**config.mk**
```make
export PLATFORM = ihp-sg13g2
export DESIGN_NAME = pla_sig_lfsr
export DESIGN_NICKNAME = d
export VERILOG_FILES = /design/src/rtl/pla_sweep_pkg.sv /design/src/rtl/pla_sig_lfsr.sv
export SDC_FILE = /design/constraint.sdc
export NUM_CORES = 1
export LEC_CHECK = 0
export BUFFER_PORTS_ARGS = -buffer_cell sg13g2_buf_2
export CAP_MARGIN = 20
export CORE_ASPECT_RATIO = 1.25
export CORE_MARGIN = 20
export CORE_UTILIZATION = 30
export CTS_CLUSTER_SIZE = 4
export DETAILED_ROUTE_END_ITERATION = 8
export PLACE_DENSITY = 0.53
export SLEW_MARGIN = 20
export SYNTH_ARGS = -nofsm -noshare
export SYNTH_HDL_FRONTEND = slang
export SYNTH_SLANG_ARGS = --single-unit
```
**constraint.sdc**
```tcl
create_clock -name clk -period 1 [get_ports clk]
set_input_delay 0.1 -clock clk [delete_from_list [all_inputs] [get_ports clk]]
set_output_delay 0.1 -clock clk [all_outputs]
set_load 0.05 [all_outputs]
```
**src/rtl/pla_sweep_pkg.sv**
```systemverilog
// Shared types and helpers for the PLA exhaustive sweep checker and its models.
// sig_step is the single definition of the serial Galois signature update.
package pla_sweep_pkg;

  typedef enum logic [1:0] {
    IDLE = 2'd0,
    RUN  = 2'd1,
    DONE = 2'd2
  } sweep_state_e;

  localparam logic [31:0] DEFAULT_POLY = 32'h04C11DB7;
  localparam int          MAX_SIG_W    = 32;

  // One Galois step on the low w bits; higher bits of the result are cleared.
  function automatic logic [31:0] sig_step(input logic [31:0] sig, input logic b,
                                           input logic [31:0] poly, input int w);
    logic [31:0] mask;
    logic [31:0] nxt;
    mask = (w >= MAX_SIG_W) ? 32'hFFFF_FFFF : ((32'd1 << w) - 32'd1);
    nxt  = {sig[30:0], 1'b0} ^ ((sig[w-1] ^ b) ? poly : 32'd0);
    return nxt & mask;
  endfunction

endpackage

```
**src/rtl/pla_sig_lfsr.sv**
```systemverilog
// Serial-input Galois signature register: init loads all ones, shift folds in one bit.
module pla_sig_lfsr
  import pla_sweep_pkg::*;
#(
  parameter int               SIG_W = 32,
  parameter logic [SIG_W-1:0] POLY  = SIG_W'(DEFAULT_POLY)
) (
  input  logic             clk,
  input  logic             rst,
  input  logic             init,
  input  logic             shift_en,
  input  logic             bit_i,
  output logic [SIG_W-1:0] sig_o
);

  logic [SIG_W-1:0] sig_q;
  logic [SIG_W-1:0] sig_d;

  always_comb begin
    sig_d = sig_q;
    if (init) begin
      sig_d = '1;
    end else if (shift_en) begin
      sig_d = SIG_W'(sig_step(32'(sig_q), bit_i, 32'(POLY), SIG_W));
    end
  end

  always_ff @(posedge clk) begin
    if (rst) begin
      sig_q <= '0;
    end else begin
      sig_q <= sig_d;
    end
  end

  assign sig_o = sig_q;

endmodule

```
Word-level counts from Yosys, hierarchy flattened
Cells that the tools add are included.

Mux-type cells: 3. Bitwise gates (word level): 2. Reduce and logical (&&, ||, !) cells: 1.

Operators by type and width (count): 32-bit two-way mux (2); 32-bit by 27-bit XOR with 32-bit output (1); 27-bit two-way mux (1); 2-bit nonzero test (1); 1-bit XOR (1).

Bits in registers: 32. Bits of input ports: 5. Output and inout bits: 32. Word-level logic and storage cells: 7.

Longest topological paths before layout
Word-level depth: 5. Mapped depth: 5. Depth with buffers taken out: 3.

Least setup slack after synthesis
No wires, ideal clock.

Kind: reg-to-reg. Start: register sig_q[31] (netlist: sig_o[31]). End: register sig_q[10] (netlist: sig_o[10]). Setup time: 0.133 ns. Data arrival time: 1.037 ns. Data required time: 0.867 ns. Path slack: -0.170 ns. Stages on the path, launching flop included: 5. Path buffers: 1. Period minus slack after synthesis: 1.170 ns. Cell sequence: dfrbpq_1 > xor2_1 > buf_8 > and4_1 > nor4_2.

Word-level cells in the longest chain between the ends: 5.

RTL lines: start: declaration (line pla_sig_lfsr.sv:16) `logic [SIG_W-1:0] sig_q;`; start signal: assignment (line pla_sig_lfsr.sv:32) `sig_q <= sig_d;`; 1-bit XOR (line pla_sweep_pkg.sv:20) `nxt = {sig[30:0], 1'b0} ^ ((sig[w-1] ^ b) ? poly : 32'd0);`; 27-bit two-way mux (line pla_sweep_pkg.sv:20); 32-bit by 27-bit XOR with 32-bit output (line pla_sweep_pkg.sv:20); 32-bit two-way mux (line pla_sig_lfsr.sv:23) `end else if (shift_en) begin`; 32-bit two-way mux (line pla_sig_lfsr.sv:21) `if (init) begin`.

No other way between the ends. The select of a mux whose other input is x is not followed. A chain may end at the register's enable or synchronous reset.

Worst setup path in the final report
Start: register sig_q[31] (netlist: sig_o[31]). End: register sig_q[1] (netlist: sig_o[1]).

Same word-level chain as after synthesis.

==> results by group <==
Synth
  – Most frequent cell after synthesis: sg13g2_dfrbpq_1
  – Yosys cell types: 14
  – Post-synthesis sequential element count: 32
  – Largest area contributor in the netlist: sg13g2_dfrbpq_1
  – Leading cell types by total area after synthesis: sg13g2_dfrbpq_1 51%, sg13g2_nor4_2 9.2%, sg13g2_and4_1 6.1%
  – Portion of synthesized cell area occupied by the leading cell type: 50.9%
  – Top cells by count, synth: 32 x sg13g2_dfrbpq_1, 18 x sg13g2_a21oi_1, 18 x sg13g2_nand2b_1, 18 x sg13g2_o21ai_1, 16 x sg13g2_nor3_1
  – Top_reg_cell synth: sg13g2_dfrbpq_1
  – Sequential area share after synthesis: 50.9%
  – Synthesized cell area: 3080 um2
  – Post-Synthesis Mean Instance Area: 18.6 um2
  – Number of warnings printed during yosys synthesis: 1
  – Number of instances in the synthesized netlist: 165

Critical path
  – Cells along the critical path: xor2_1 -> buf_1 -> buf_2 -> and4_1 -> nor4_2
  – Crit path largest cell delay: 0.20 ns
  – Register-to-register path setup slack: 0.06 ns
  – CP bufs+invs: 2
  – Cell family with the largest share of critical-path delay: buffers and inverters
  – Crit path max-delay cell type: sg13g2_dfrbpq_2
  – Worst path arrival time: 1.05 ns
  – Required @ worst endpoint: 1.11 ns
  – Nature of the critical path startpoint: flop
  – Maximum net fanout on the critical path: 8
  – Crit path capture type: flop
  – Class of the most critical setup path: reg -> reg

Place
  – RD Place Congestion: 0.512
  – Number of placed instances, taps included: 246
  – HPWL reported at the end of detailed placement: 4.67 mm
  – DP Worst Slack: 0.0834 ns
  – Number of I/O port buffers: 36

STA
  – Setup TNS Final: 0 ns
  – Maximum clock frequency: 1060 MHz
  – Final Critical Period: 0.940 ns
  – Number of hold violations in the final report: 0
  – Setup ws final: 0.0600 ns
  – Crit share post-route: 94.0%
  – Number of max-fanout violations in the final report: 0
  – Setup Skew: 0.00446 ns
  – Setup-violating endpoint count in the final report: 0
  – Final Slew Violations: 0
  – Max-Slew Margin vs Limit: 92.7%
  – Actual transition at the worst max-transition pin: 0.182 ns
  – RSZ-0062 raised after global routing: no

Floorplan
  – Placement Rows: 29
  – Number of well taps: 0
  – Chip height: 153 um
  – Starting density of the core: 31.1%
  – Count of pins on the block boundary: 37
  – Floorplan die width: 131 um
  – Die area: 20000 um2
  – Placeable core region: 9890 um2

Final layout
  – Count of fill cells added during filler insertion: 663
  – Area delta synth->final: 26.2%
  – Layout Cells excl Fill: 262
  – Antenna diode count: 0
  – Layout net count: 262
  – Flip-flop count of the largest register after layout: 32
  – Share of post-route cells with drive strength above 1: 26.3%

Power and ir drop
  – Max VDD drop: 6.44 mV
  – Total power divided by cell area: 813 nW/um2
  – Internal Pwr Total: 2.42 mW
  – Static leakage: 385 nW
  – Fraction of power consumed by the clock network: 23.6%
  – Combinational power share: 16.6%
  – Sw Share: 23.5%
  – Part of the power in registers: 59.8%
  – Total net switching power: 741 uW

Clock tree
  – CTS tree: built
  – Clock Sinks: 32
  – Clock-pin slew on the worst setup and hold paths: 0.04 ns
  – Buffer type at the clock tree root: sg13g2_buf_4
  – Clock latency reported for the late side of the worst-skew pair: 0.23 ns
  – H-tree levels: 3
  – Total setup buffers inserted after CTS: 0
  – Maximum buffer depth of the clock tree: 2
  – Count of instances resized after the clock tree is built: 0
  – TritonCTS buffer count: 9
  – Number of buffers inserted for hold repair after clock tree synthesis: 0

Global route
  – Maximum number of pins on one net before global-route repair: 9
  – Global-route track usage on Metal2: 11.8%
  – Antenna violations before repair: 0
  – Global-route Metal4 utilization: 0%
  – Global routing usage on Metal3: 6.46%
  – Remaining Overflow, GRT: 0
  – First-pass GRT wire length: 9.48 mm
  – Overall track demand over capacity in global routing: 4.39%
  – Busiest layer in global routing: Metal2
  – Via count of the first global-routing pass: 1485

Detailed routing
  – DR DRC count: 0
  – 1st-pass router iterations: 4
  – Routed Wire Length: 6.14 mm
  – Routed Antenna Nets: 0
  – Final routed wire length divided by cell count: 23.4 um
  – Via count of the routed design: 1476
  – Iteration-0 DRC count of the detailed router: 70
  – Via density: 5.63

Hold path
  – Hold Crit Class: in -> reg

Job
  – Max_cap viols: 0

Status
  – Outcome: complete, no violations
## final cells by class
type / count / area [um2] / share of cell area (%)
Inverter: 2 / 10.9 / 0.280
Tie cell: 32 / 232 / 5.98
Multi-Input combinational cell: 110 / 1260 / 32.5
Sequential cell: 32 / 1570 / 40.4
Clock buffer: 16 / 181 / 4.67
Timing Repair Buffer: 70 / 626 / 16.1
## power by group through the flow
stage	clock, mW	combinational [mW]	sequential [mW]
global route	0.833	0.565	1.90
CTS	0.766	0.531	1.89
detailed placement	0	0.529	1.91
global placement	0	0.528	1.90
floorplan	0	0.224	2.06
finish	0.746	0.525	1.89
## cells by family (layout without fill, tap and decap cells)
group           after synthesis  count (layout)  synth area share, %
compound gates               36              36                 10.6
xor+xnor                      1               1                0.472
buf+inv                      22              88                 7.78
flops                        32              32                 50.9
other cells                   1              32                0.236
simple gates                 73              73                 30.0
## per-stage QoR
| stage | power, mW | hold WS (ns) | cell area, um2 | util, % |
|---|---|---|---|---|
| final | 3.16 | 0.0722 | 3880 | 39.3 |
| after global routing | 3.29 | 0.0628 | 3880 | 39.3 |
| after CTS | 3.19 | 0.0685 | 3880 | 39.3 |
| after detailed placement | 2.43 | 0.312 | 3700 | 37.4 |
| after global placement | 2.43 | 0.316 | 3700 | 37.4 |
| after floorplan | 2.28 | 0.289 | 3300 | - |
## placed cells by master, fill, tap and decap left out, drive strengths merged
| cell type | instances |
|---|---|
| o21ai | 18 |
| a21oi | 18 |
| inv | 2 |
| and4 | 13 |
| nor4 | 26 |
| nor3 | 16 |
| buf | 86 |
| tiehi | 32 |
| nand2b | 18 |
| dfrbpq | 32 |
| xor2 | 1 |
## final timing paths
| path | start | endpoint | depth (start not counted) |
|---|---|---|---|
| hold reg to reg | sig_o[29] | sig_o[29] | 2 |
| hold / removal | rst | sig_o[22] | 2 |
| setup reg to reg | sig_o[31] | sig_o[1] | 5 |
| setup / recovery | sig_o[31] | sig_o[1] | 5 |
## layer usage
layer   wire (um)  vias to the layer above
Metal5          0                        -
Metal4         45                        0
Metal3       2600                       14
Metal1          -                      799
Metal2       3490                      663
No activity file was read; power rests on OpenSTA's default activity.
